==> config.mk <==
export PLATFORM = ihp-sg13g2
export DESIGN_NAME = pipelined_cla_adder
export DESIGN_NICKNAME = d
export VERILOG_FILES = /design/src/rtl/cla_pkg.sv /design/src/rtl/cla_group_qg.sv /design/src/rtl/pipelined_cla_adder.sv
export SDC_FILE = /design/constraint.sdc
export NUM_CORES = 1
export LEC_CHECK = 0
export ABC_AREA = 1
export BUFFER_PORTS_ARGS = -buffer_cell sg13g2_buf_2
export CAP_MARGIN = 20
export CELL_PAD_IN_SITES_DETAIL_PLACEMENT = 0
export CELL_PAD_IN_SITES_GLOBAL_PLACEMENT = 2
export CORE_MARGIN = 18
export CORE_UTILIZATION = 25
export CTS_BUF_LIST = sg13g2_buf_2 sg13g2_buf_4 sg13g2_buf_8
export DETAILED_ROUTE_END_ITERATION = 12
export PLACE_DENSITY = 0.7
export SLEW_MARGIN = 5
export SYNTH_ARGS = -nofsm -noshare
export SYNTH_HDL_FRONTEND = slang
export SYNTH_SLANG_ARGS = --single-unit
==> constraint.sdc <==
create_clock -name clk -period 2.7 [get_ports clk]
set_clock_uncertainty 0.2 [all_clocks]
set_input_delay 0.405 -clock clk [delete_from_list [all_inputs] [get_ports clk]]
set_output_delay 0.405 -clock clk [all_outputs]
set_load 0.005 [all_outputs]
==> src/rtl/cla_pkg.sv <==
// cla_pkg: q-pair bit indices and the generate/propagate combine shared by both lookahead levels
package cla_pkg;
    localparam int Q_G = 1;
    localparam int Q_P = 0;

    function automatic logic [1:0] q_combine(input logic [1:0] hi, input logic [1:0] lo);
        return {hi[Q_G] | (hi[Q_P] & lo[Q_G]), hi[Q_P] & lo[Q_P]};
    endfunction
endpackage

==> src/rtl/cla_group_qg.sv <==
// cla_group_qg: folds per-bit q pairs of one lookahead group into the group (G, P) pair
module cla_group_qg
    import cla_pkg::*;
#(
    parameter int GROUPSIZE = 8
) (
    input  logic [2*GROUPSIZE-1:0] q,
    output logic [1:0]             qg
);
    always_comb begin
        qg = q[1:0];
        for (int i = 1; i < GROUPSIZE; i++) qg = q_combine(q[2*i +: 2], qg);
    end
endmodule

==> src/rtl/pipelined_cla_adder.sv <==
// pipelined_cla_adder: two-stage carry-lookahead adder/subtractor with valid/ready flow control
module pipelined_cla_adder
    import cla_pkg::*;
#(
    parameter int WIDTH     = 32,
    parameter int GROUPSIZE = 8
) (
    input  logic             clk,
    input  logic             rst,
    input  logic             in_valid,
    output logic             in_ready,
    input  logic [WIDTH-1:0] a,
    input  logic [WIDTH-1:0] b,
    input  logic             cin,
    input  logic             sub,
    output logic             out_valid,
    input  logic             out_ready,
    output logic [WIDTH-1:0] sum,
    output logic             cout,
    output logic             ovf
);
    localparam int NGROUPS = WIDTH / GROUPSIZE;

    if ((GROUPSIZE != 1 && GROUPSIZE != 2 && GROUPSIZE != 4 && GROUPSIZE != 8 && GROUPSIZE != 16)
        || (WIDTH % GROUPSIZE != 0)) begin : g_bad_cfg
        $error("pipelined_cla_adder: GROUPSIZE must be 1,2,4,8,16 and divide WIDTH");
    end

    logic [WIDTH-1:0]     b_eff, sum_n;
    logic [2*WIDTH-1:0]   q_in, s1_q;
    logic [2*NGROUPS-1:0] qg_in, s1_qg;
    logic [NGROUPS-1:0]   c_grp;
    logic                 s1_cin, s1_valid, s2_valid, s1_load, s2_load;
    logic                 cr, c_msb, cout_n, ovf_n;

    assign s2_load   = s1_valid & (~s2_valid | out_ready);
    assign in_ready  = ~s1_valid | s2_load;
    assign s1_load   = in_valid & in_ready;
    assign out_valid = s2_valid;
    assign b_eff     = sub ? ~b : b;

    always_comb begin
        for (int i = 0; i < WIDTH; i++) begin
            q_in[2*i+Q_G] = a[i] & b_eff[i];
            q_in[2*i+Q_P] = a[i] ^ b_eff[i];
        end
    end

    for (genvar k = 0; k < NGROUPS; k++) begin : g_grp
        cla_group_qg #(.GROUPSIZE(GROUPSIZE)) u_qg (
            .q (q_in[2*GROUPSIZE*k +: 2*GROUPSIZE]),
            .qg(qg_in[2*k +: 2])
        );
    end

    // Group carries come from the lookahead chain; each group then ripples internally from its own c_grp.
    always_comb begin
        cr = s1_cin;
        for (int k = 0; k < NGROUPS; k++) begin
            c_grp[k] = cr;
            cr = s1_qg[2*k+Q_G] | (s1_qg[2*k+Q_P] & cr);
        end
        sum_n = '0;
        c_msb = 1'b0;
        for (int i = 0; i < WIDTH; i++) begin
            cr = (i % GROUPSIZE == 0) ? c_grp[i/GROUPSIZE] : cr;
            sum_n[i] = s1_q[2*i+Q_P] ^ cr;
            c_msb = (i == WIDTH-1) ? cr : c_msb;
            cr = s1_q[2*i+Q_G] | (s1_q[2*i+Q_P] & cr);
        end
        cout_n = cr;
        ovf_n  = cr ^ c_msb;
    end

    always_ff @(posedge clk or posedge rst) begin
        if (rst) begin
            s1_valid <= 1'b0;
            s2_valid <= 1'b0;
            s1_q     <= '0;
            s1_qg    <= '0;
            s1_cin   <= 1'b0;
            sum      <= '0;
            cout     <= 1'b0;
            ovf      <= 1'b0;
        end else begin
            s1_valid <= s1_load | (s1_valid & ~s2_load);
            s2_valid <= s2_load | (s2_valid & ~out_ready);
            if (s1_load) begin
                s1_q   <= q_in;
                s1_qg  <= qg_in;
                s1_cin <= sub ? ~cin : cin;
            end
            if (s2_load) begin
                sum  <= sum_n;
                cout <= cout_n;
                ovf  <= ovf_n;
            end
        end
    end
endmodule

==> metrics.md, run 1 <==
| Metric | Value |
|---|---|
| Outcome | `complete, but fails checks` |
| Failing checks | `max-fanout violations` |
| WP buf/inv | `0` |
| Origin of the critical flop-to-flop path | `s1_cin` |
| Reg2Reg Depth | `23` |
| Simple-Gate Fraction of Synth Area | `18.23%` |
| H-tree depth | `4` |
| Tmin final | `1806 ps` |
| Cell count after synthesis | `635` |
| WL Metal2 | `10380 microns` |
| CORE AREA | `39150 sq um` |
| Tot GR Track Use | `5.046%` |
| Postcts setup bufs | `0` |
| Die height | `235.4 microns` |
| #FFs+latches synth | `104` |
| CP Depth | `23` |
| Dpl cells | `770` |
| Endpoints failing hold | `0` |
| Hold endpoint | `s1_q[25]` |
| Largest net degree at the start of global routing | `17` |
| Critical Path Most Common Cell | `nand2_2` |
| XOR/XNOR Fraction of Synth Area | `10.80%` |
| Clock sinks | `104` |
| CP max stage delay | `210 ps` |
| DRT Wirelength | `20360 microns` |
| R2r setup slk | `890 ps` |
| Pwr dens | `371.2 nW/um^2` |
| Mux cell area share after synthesis | `1.277%` |
| VDD IR-drop max | `0.004582 V` |
| Static leakage | `1.770 uW` |
| Setup_tns | `0 ps` |
| Number of synthesis warnings | `1` |
| Row count | `52` |
| Routed length on Metal4 | `42 microns` |
| Syn nets | `705` |
| First-pass GRT wire length | `31670 microns` |
| Clk buf depth | `2` |
| Die X | `235.4 microns` |
| Min-Delay Path Depth | `2` |
| Arrival time at the worst endpoint | `1730 ps` |
| CP max FO | `4` |
| Maximum Capacitance Violations | `0` |
| Avg Inst Size Synth | `15.66 sq um` |
| Placed cell area | `11080 sq um` |
| Diode count | `0` |
| Antenna Violating Nets Remaining | `0` |
| Final layout net count | `859` |
| Via count | `4289` |
| Via/cell ratio | `5.395` |
| Highest metal used | `Metal4` |
| Largest family of logic cells by synthesized area | `simple AND/OR/NAND/NOR gates` |
| Reg2reg end | `ovf` |
| Maximum clock rate | `553.7 MHz` |
| Seq/Total Area, Yosys | `51.23%` |
| Slew Viols, Final | `0` |
| Clock transition at path regs | `30 ps` |
| CTS tree | `built` |
| Netlist Area Pre-Place | `9945 sq um` |
| WS Path Type | `reg2reg` |
| Routed wl Metal3 | `9937 microns` |
| Post-route DRC | `0` |
| Vias in the first global route | `4873` |
| Cell variety after synth | `29` |
| # Taps | `0` |
| Worst skew pair latency | `240 ps` |
| GP Congestion | `0.5099` |
| IO buf count | `105` |
| CP Launch Type | `flop` |
| RSZ-0062 raised after global routing | `false` |
| Compound-Gate Fraction of Synth Area | `11.77%` |
| Number of DRC markers in iteration 0 | `125` |
| Post-CTS Hold Fix Bufs | `0` |
| Final setup violation count | `0` |
| Fin crit share | `66.90%` |
| Max-fanout violation count | `1` |
| Crit-path slowest cell | `dfrbpq_1` |
| Worst hold path class | `reg2reg` |
| Antenna violations before repair | `0` |
| Slew HR | `87.94%` |
| Crit path max-delay family | `simple AND/OR/NAND/NOR gates` |
| Starting Density | `25.40%` |
| Post-CTS Resized | `0` |
| Hold Slack | `89.70 ps` |
| I/O pins | `106` |
| DRT Pass-1 Iters | `4` |
| Total grt overflow | `0` |
| Root Buffer | `buf_8` |
| Worst Setup End Kind | `flop` |
| Worst-path cell chain | `nand2_2 -> nand2_2 -> nand2_2 -> nand2_2 -> nand2_2 -> nand2_2 -> nand2_2 -> nand2_2 -> nand2_2 -> nand2_2 -> nand2_2 -> nand2_2 -> nand2_2 -> nand2_2 -> nand2_2 -> nand2_2 -> nand2_2 -> nand2_2 -> nand2_2 -> nand2_2 -> o21ai_1 -> nand2_2 -> nand2_2` |
| Finished Layout Cells | `795` |
| Layout area overhead | `15.85%` |
| Hold Path Origin | `s1_q[25]` |
| Cts bufs inserted | `17` |
| Worst slew pin tran | `302.3 ps` |
| Detailed Place HPWL | `16700 microns` |
| DR WL/cell | `25.61 microns` |
| CP required | `2620 ps` |
| Die area | `55430 sq um` |
| Final instance area | `11520 sq um` |
| Share of layout cells above drive strength 1 | `20.75%` |
[power breakdown]
group	switching (uW)	total (uW)	internal, uW
logic	419	794	376
registers	125	2610	2490
clock network	399	869	469
total	942	4280	3330
[per-stage QoR]
| step | power (uW) | setup WS [ps] | utilization (%) |
|---|---|---|---|
| 3_5_place_dp | 3457 | 638.0 | 28.29 |
| 3_3_place_gp | 3453 | 695.2 | 28.29 |
| 6_report | 4276 | 893.8 | 29.43 |
| 5_1_grt | 4516 | 702.6 | 29.43 |
| 2_1_floorplan | 3111 | 98.68 | - |
| 4_1_cts | 4341 | 848.2 | 29.43 |
[cells by family (layout without fill, tap and decap cells)]
family / count (synthesis) / in the layout
AOI/OAI and AO/OA: 123 / 123
xor gates and xnor gates: 74 / 74
buffers and inverters: 105 / 265
DFF: 104 / 104
muxes: 7 / 7
and+or+nand+nor: 222 / 222
[sequential cells by signal, summed over array words and instances, names as in the netlist]
name	count
sum	32
s1_cin	1
cout	1
out_valid	1
s1_valid	1
s1_q	61
s1_qg	6
ovf	1
[cells in the mapped netlist]
master / count / area share (%)
xor2_1: 34 / 5.0
inv_1: 81 / 4.4
xnor2_1: 40 / 5.8
nand3_1: 8 / 0.73
and2_1: 5 / 0.46
nor3_1: 8 / 0.73
a22oi_1: 1 / 0.11
a21oi_2: 3 / 0.44
dfrbpq_1: 104 / 51
nor2b_2: 1 / 0.13
buf_2: 1 / 0.091
buf_8: 1 / 0.24
nor2b_1: 7 / 0.64
nand2b_1: 3 / 0.27
nand3b_1: 1 / 0.13
buf_1: 17 / 1.2
buf_4: 4 / 0.58
nor2_1: 105 / 7.7
a221oi_1: 2 / 0.29
nor4_1: 2 / 0.22
nand2_1: 47 / 3.4
a21oi_1: 83 / 7.6
a21o_1: 7 / 0.89
nand4_1: 2 / 0.22
nor2_2: 2 / 0.22
o21ai_1: 27 / 2.5
inv_4: 1 / 0.11
mux2_1: 7 / 1.3
nand2_2: 31 / 3.4
[placed cells by master (no fill, tap or decap), types with 5 or more instances in the layout]
| cell | count |
|---|---|
| nand3_1 | 8 |
| buf_1 | 48 |
| nand2_2 | 31 |
| nor2b_1 | 7 |
| o21ai_1 | 27 |
| mux2_1 | 7 |
| nor3_1 | 8 |
| nand2_1 | 47 |
| a21oi_1 | 83 |
| dfrbpq_1 | 104 |
| xor2_1 | 34 |
| xnor2_1 | 40 |
| nor2_1 | 105 |
| inv_1 | 89 |
| buf_8 | 17 |
| buf_2 | 110 |
| a21o_1 | 7 |
| and2_1 | 5 |
[cell type report]
| type | count | area, sq um |
|---|---|---|
| Inverter | 82 | 451.8 |
| Fill cell | 2696 | 27630 |
| Multi-Input combinational cell | 426 | 4184 |
| Sequential cell | 104 | 5095 |
| Clock buffer | 17 | 401.0 |
| Clock inverter | 8 | 43.55 |
| Timing Repair Buffer | 158 | 1346 |
[how the worst max path moves through the flow]
stage / to / slack (ps) / start
after floorplan: cout / 100 / rst
after global placement: s1_q[10] / 700 / out_ready
after detailed placement: s1_qg[1] / 640 / sub
after CTS: ovf / 850 / s1_cin
after global routing: ovf / 700 / s1_cin
final: ovf / 890 / s1_cin
[tightest hold or removal path, stage by stage, from the launching register on]
cell and delay [ps]:
dfrbpq_1 170, inv_1 30, a21oi_1 50
[metal layers]
metal   vias up  global-route usage, %
Metal1     2392                      -
Metal2     1887                  11.26
Metal3       10                  9.100
Metal4        0                      0
Metal5        -                      0
Power figures use the tool's default switching activity.
==> run 2: changes to the inputs <==
- ABC_AREA: 1 -> 0
- PLACE_DENSITY: 0.7 -> 0.67
- clock period: 2.7 -> 1.8 ns (I/O delays scaled with it)
==> run 2 against run 1 <==
The run still ends with max-fanout violations unresolved. First-iteration DRC count increased by 45%. Area after synthesis increased by 11%. Critical path depth decreased by 14.
==> metrics.md, run 2 <==
| Metric | Value |
|---|---|
| Root Buffer | `buf_8` |
| Biggest area consumer among synthesized cells | `dfrbpq_1` |
| CP required | `1700 ps (-920 ps)` |
| # Taps | `0 (unchanged)` |
| Biggest register | `s1_q` |
| Share of layout cells above drive strength 1 | `16.80% (-4.0 points)` |
| Worst skew pair latency | `230 ps (about the same)` |
| Via/cell ratio | `5.766 (+6.9%)` |
| Avg Inst Size Synth | `15.46 sq um (-1.3%)` |
| Largest family of logic cells by synthesized area | `compound AO/OA/AOI/OAI gates` |
| Maximum Capacitance Violations | `0 (unchanged)` |
| H-tree depth | `4 (unchanged)` |
| Antenna Violating Nets Remaining | `0 (unchanged)` |
| Syn nets | `786 (+11%)` |
| Seq/Total Area, Yosys | `46.03% (-5.2 points)` |
| Reg2Reg Depth | `9 (-61%)` |
| Maximum clock rate | `601.3 MHz (+8.6%)` |
| #FFs+latches synth | `104 (unchanged)` |
| Layout area overhead | `15.54%` |
| VDD IR-drop max | `0.01063 V (+130%)` |
| Final setup violation count | `0 (unchanged)` |
| Setup_tns | `0 ps (unchanged)` |
| I/O pins | `106 (unchanged)` |
| Die height | `246.4 microns (+4.7%)` |
| Min-Delay Path Depth | `3 (+1)` |
| Static leakage | `1.970 uW (+11%)` |
| Number of DRC markers in iteration 0 | `181 (+45%)` |
| CTS tree | `built` |
| Routed wl Metal3 | `11610 microns (+17%)` |
| Tmin final | `1663 ps (-143.1 ps)` |
| Antenna violations before repair | `0 (unchanged)` |
| IO buf count | `105 (unchanged)` |
| Tot GR Track Use | `5.227% (+0.18 points)` |
| Detailed Place HPWL | `19920 microns (+19%)` |
| Arrival time at the worst endpoint | `1560 ps (-170 ps)` |
| WL Metal2 | `12110 microns (+17%)` |
| Die X | `246.4 microns (+4.7%)` |
| Cell variety after synth | `31 (+6.9%)` |
| Routed length on Metal4 | `334 microns (+700%)` |
| Vias in the first global route | `5477 (+12%)` |
| DRT Wirelength | `24060 microns (+18%)` |
| GP Congestion | `0.4796 (-5.9%)` |
| Simple-Gate Fraction of Synth Area | `15.21% (-3.0 points)` |
| Largest net degree at the start of global routing | `17 (unchanged)` |
| CP max FO | `3 (-1)` |
| Number of synthesis warnings | `1 (unchanged)` |
| Via count | `5045 (+18%)` |
| Diode count | `0 (unchanged)` |
| Clk buf depth | `2 (unchanged)` |
| Commonest non-fill, non-tap cell in the layout | `o21ai_1` |
| RSZ-0062 raised after global routing | `true` |
| Cts bufs inserted | `17 (unchanged)` |
| DR WL/cell | `27.50 microns (+7.4%)` |
| Top-area cell type share of the netlist area | `46.03% (-5.2 points)` |
| Final layout net count | `939 (+9.3%)` |
| Max reg flops | `61 (unchanged)` |
| Post-route DRC | `0 (unchanged)` |
| Largest cells by area after synthesis | `dfrbpq_1, o21ai_1, xnor2_1, xor2_1, nand2_1` |
| Compound-Gate Fraction of Synth Area | `16.56% (+4.8 points)` |
| DRT Pass-1 Iters | `4 (unchanged)` |
| Fill cells | `3018 (+12%)` |
| Row count | `55 (+5.8%)` |
| Die area | `60720 sq um (+9.5%)` |
| Failing checks | `max-fanout violations` |
| Pwr dens | `518.2 nW/um^2 (+40%)` |
| Netlist Area Pre-Place | `11070 sq um (+11%)` |
| Final instance area | `12790 sq um (+11%)` |
| WS Path Type | `reg2reg` |
| Most frequent cell after synthesis | `o21ai_1` |
| Worst hold path class | `in2reg` |
| Max-fanout violation count | `1 (unchanged)` |
| XOR/XNOR Fraction of Synth Area | `14.56% (+3.8 points)` |
| Clock transition at path regs | `30 ps (about the same)` |
| Fin crit share | `92.40% (+26 points)` |
| Mux cell area share after synthesis | `1.475% (+0.20 points)` |
| Outcome | `complete, but fails checks` |
| Placed cell area | `12290 sq um (+11%)` |
| Hold Slack | `20.12 ps (-69.58 ps)` |
| Worst slew pin tran | `352.2 ps (+49.90 ps)` |
| CP Launch Type | `flop` |
| Clock sinks | `104 (unchanged)` |
| First-pass GRT wire length | `36010 microns (+14%)` |
| Slew Viols, Final | `0 (unchanged)` |
| Worst Setup End Kind | `flop` |
| Starting Density | `25.38% (about the same)` |
| Dominant synthesized flop cell | `dfrbpq_1` |
| Commonest cells in the netlist | `o21ai_1, dfrbpq_1, nand2_1` |
| Highest-count cells in the layout ignoring fill and taps | `o21ai_1, buf_2, dfrbpq_1` |
| CORE AREA | `43610 sq um (+11%)` |
| Total grt overflow | `0 (unchanged)` |
| Cell count after synthesis | `716 (+13%)` |
| Top flop regs | `s1_q (61), sum (32), s1_qg (6)` |
| Utilization after layout | `29.32% (-0.10 points)` |
| Slew HR | `85.95% (-2.0 points)` |
| Endpoints failing hold | `0 (unchanged)` |
-- run 2: cell types whose count changed after synthesis, sizes merged, moves of 13 or more --
cell | previous run | this run
nand2b | 3 | 20
inv | 82 | 57
xor2 | 34 | 47
xnor2 | 40 | 64
a21oi | 86 | 38
o21ai | 27 | 122
buf | 23 | 48
nor2 | 107 | 22
nand3 | 8 | 36
-- run 2: cell families (layout without fill, tap and decap cells) --
kind of cell / count (synthesis) / after routing
buffers and inverters: 105 / 264
muxes: 9 / 9
DFF: 104 / 104
AOI/OAI and AO/OA: 189 / 189
xor gates and xnor gates: 111 / 111
and+or+nand+nor: 198 / 198
-- run 2: final timing paths --
| kind | slack [ps] | start | to |
|---|---|---|---|
| max | 140 | s1_q[0] | sum[7] |
| min | 20 | a[26] | s1_q[53] |
| max reg2reg | 140 | s1_q[0] | sum[7] |
| min reg2reg | 80 | sum[25] | sum[25] |
| max in group asynchronous | 840 | rst | s1_q[33] |
| min in group asynchronous | 150 | rst | s1_q[23] |
-- run 2: critical path: stages, from the launching register on --
cell,delay (ps)
dfrbpq_1,220
a21oi_1,140
o21ai_1,160
a21oi_2,110
o21ai_1,160
a21oi_2,110
o21ai_1,140
a21oi_1,100
xor2_1,110
o21ai_1,90
-- run 2: final cells by class --
cell class,count,area (sq um),area share [%]
clock buffer,17,401.0,3.136
clock inverter,8,43.55,0.3405
inverter,57,313.9,2.455
multi-input combinational,507,5302,41.46
sequential,104,5095,39.84
timing repair buffer,182,1633,12.77
-- run 2: routing by layer --
layer,vias to the layer above,global-route usage [%],share of wire [%]
Metal1,2793,-,-
Metal2,2223,11.86,50
Metal3,29,9.154,48
Metal4,0,0.1644,1.4
Metal5,-,0,0
-- run 2: power breakdown --
group	internal [uW]	switching (uW)
Combinational	634	678
Clock	703	587
Sequential	3800	223
-- run 2: per-stage QoR --
| stage | power, uW | setup WS (ps) | std cells |
|---|---|---|---|
| floorplan | 4771 | 188.9 | 716 |
| global route | 6976 | -35.90 | 875 |
| detailed placement | 5401 | -10.83 | 845 |
| finish | 6626 | 136.9 | 875 |
| global placement | 5395 | 25.31 | 845 |
| CTS | 6706 | 25.98 | 871 |
-- run 2: repair_timing --
action,CTS,global route
resized for setup,0,2
endpoints found under the setup margin,0,5
endpoints found under the hold margin,1,0
setup buffers,0,4
hold buffers,1,0
==> run 3: changes to the inputs <==
- ABC_AREA: 0 -> 1
- PLACE_DENSITY: 0.67 -> 0.68
==> run 3 against run 2 <==
The flow still finishes with violations (max-fanout violations). Die area fell by 8.7%. Clock-buffer cell count did not move. Power fell by 2.6%. Utilization rose by 0.93 points. Via count fell by 15%.
==> metrics.md, run 3 (synthesized netlist as in run 1, its figures left out) <==
| Metric | Value |
|---|---|
| Final worst setup slack | `124.1 ps (-12.79 ps)` |
| Post-route DRC | `0 (unchanged)` |
| DR WL/cell | `24.83 microns (-9.7%)` |
| Antenna violations before repair | `0 (unchanged)` |
| Maximum clock rate | `596.7 MHz (-0.76%)` |
| Finished Layout Cells | `817 (-6.6%)` |
| Root Buffer | `buf_8` |
| CP required | `1730 ps (+30 ps)` |
| Fin crit share | `93.11% (+0.71 points)` |
| Worst hold path class | `in2reg` |
| Pwr dens | `544.8 nW/um^2 (+5.1%)` |
| Share of layout cells above drive strength 1 | `23.13% (+6.3 points)` |
| Clock sinks | `104 (unchanged)` |
| Via/cell ratio | `5.264 (-8.7%)` |
| WS Path Type | `reg2reg` |
| Fill cells | `2677 (-11%)` |
| Layout area overhead | `19.10%` |
| Number of DRC markers in iteration 0 | `126 (-30%)` |
| Outcome | `complete, but fails checks` |
| Cts bufs inserted | `17 (unchanged)` |
| # Taps | `0 (unchanged)` |
| Max-fanout violation count | `1 (unchanged)` |
| RSZ-0062 raised after global routing | `true` |
| Total Power | `6452 uW (-2.6%)` |
| Final setup violation count | `0 (unchanged)` |
| IO buf count | `105 (unchanged)` |
| CORE AREA | `39150 sq um (-10%)` |
| Routed wl Metal3 | `10130 microns (-13%)` |
| Tmin final | `1676 ps (+12.79 ps)` |
| Commonest non-fill, non-tap cell in the layout | `buf_2` |
| Crit. Startpoint | `s1_cin` |
| DRT Wirelength | `20290 microns (-16%)` |
| Starting Density | `25.40% (about the same)` |
| Reg2Reg Depth | `24 (+15)` |
| Arrival time at the worst endpoint | `1600 ps (+40 ps)` |
| Hold Slack | `29.78 ps (+9.667 ps)` |
| Endpoints failing hold | `0 (unchanged)` |
| Highest-count cells in the layout ignoring fill and taps | `buf_2, nor2_1, dfrbpq_1` |
| First-pass GRT wire length | `31320 microns (-13%)` |
| Antenna Violating Nets Remaining | `0 (unchanged)` |
| I/O pins | `106 (unchanged)` |
| Largest net degree at the start of global routing | `17 (unchanged)` |
| Maximum Capacitance Violations | `0 (unchanged)` |
| Failing checks | `max-fanout violations` |
| Detailed Place HPWL | `16790 microns (-16%)` |
| Vias in the first global route | `4831 (-12%)` |
| R2r setup slk | `120 ps (about the same)` |
| VDD IR-drop max | `0.01067 V (+0.38%)` |
| Diode count | `0 (unchanged)` |
| Routed length on Metal4 | `9 microns (-97%)` |
| DRT Pass-1 Iters | `4 (unchanged)` |
| Row count | `52 (-5.5%)` |
| Slew HR | `87.72% (+1.8 points)` |
| Tot GR Track Use | `5.003% (-0.22 points)` |
| CP max FO | `3 (unchanged)` |
| Final layout net count | `881 (-6.2%)` |
| Via count | `4301 (-15%)` |
| Pre-CTS setup slack | `-38.60 ps (-27.77 ps)` |
| Max reg flops | `61 (unchanged)` |
| Worst slew pin tran | `308.0 ps (-44.20 ps)` |
| Static leakage | `1.756 uW (-11%)` |
| Reg2reg end | `ovf` |
| H-tree depth | `4 (unchanged)` |
| GP Congestion | `0.5051 (+5.3%)` |
| WL Metal2 | `10140 microns (-16%)` |
| Clk buf depth | `2 (unchanged)` |
| Worst skew pair latency | `240 ps (about the same)` |
| Origin of the critical flop-to-flop path | `s1_cin` |
| Dpl cells | `782 (-7.5%)` |
| Clock transition at path regs | `30 ps (about the same)` |
| Top flop regs | `s1_q (61), sum (32), s1_qg (6)` |
| Utilization after layout | `30.25% (+0.93 points)` |
| CTS tree | `built` |
| Biggest register | `s1_q` |
| Total grt overflow | `0 (unchanged)` |
| Worst Setup End Kind | `flop` |
| Slew Viols, Final | `0 (unchanged)` |
| Capture point of the worst path | `ovf` |
| Die height | `235.4 microns (-4.4%)` |
| Die area | `55430 sq um (-8.7%)` |
| Die X | `235.4 microns (-4.4%)` |
| CP Launch Type | `flop` |
==> run 3: worst min path at each step <==
stage,cells after the start,endpoint,startpoint
finish,3,s1_q[61],a[30]
floorplan,2,s1_q[25],s1_q[25]
global placement,2,s1_q[25],s1_q[25]
detailed placement,2,s1_q[25],s1_q[25]
global route,3,s1_q[51],a[25]
CTS,3,s1_q[61],a[30]
==> run 3: area by class of cell <==
cell class | count | area (sq um) | share of cell area (%)
Timing Repair Buffer | 180 | 1649 | 13.92
Clock buffer | 17 | 401.0 | 3.385
Sequential cell | 104 | 5100 | 43.06
Clock inverter | 8 | 43.55 | 0.3676
Inverter | 82 | 453.6 | 3.830
Multi-Input combinational cell | 426 | 4197 | 35.43
==> run 3: per-stage QoR <==
stage / instance area, sq um / TNS (ps)
floorplan: 9947 / 0
global placement: 11280 / -247.3
detailed placement: 11280 / -373.3
CTS: 11760 / 0
global route: 11840 / -8.058
finish: 11840 / 0
==> run 3: power breakdown <==
part / total (uW) / switching, uW / internal, uW
sequential: 3910 / 179 / 3730
clock: 1290 / 586 / 703
combinational: 1250 / 647 / 601
total: 6450 / 1410 / 5040
==> run 3: timing repair <==
action / CTS / global route
hold buffers: 2 / 1
endpoints found under the hold margin: 2 / 1
gates resized for setup: 0 / 6
setup endpoints to repair: 0 / 35
setup buffers: 0 / 7
==> run 3: worst max-delay path, cell delays in order, from the launching register on <==
cell	delay [ps]
dfrbpq_2	190
nand2_2	30
nand2_2	60
nand2_2	40
nand2_2	80
nand2_2	50
nand2_2	60
nand2_2	40
nand2_2	60
nand2_2	40
nand2_2	60
nand2_2	40
nand2_2	60
nand2_2	40
nand2_2	60
nand2_2	40
nand2_2	50
nand2_2	30
nand2_2	60
nand2_2	40
nand2_2	70
nor2b_2	60
nor2b_1	50
nand2_2	30
nand2_2	30
==> run 3: metal layers <==
metal / share of wire, % / global-route usage, %
Metal5: 0 / 0
Metal4: 0.044 / 0
Metal3: 50 / 9.249
Metal2: 50 / 10.88
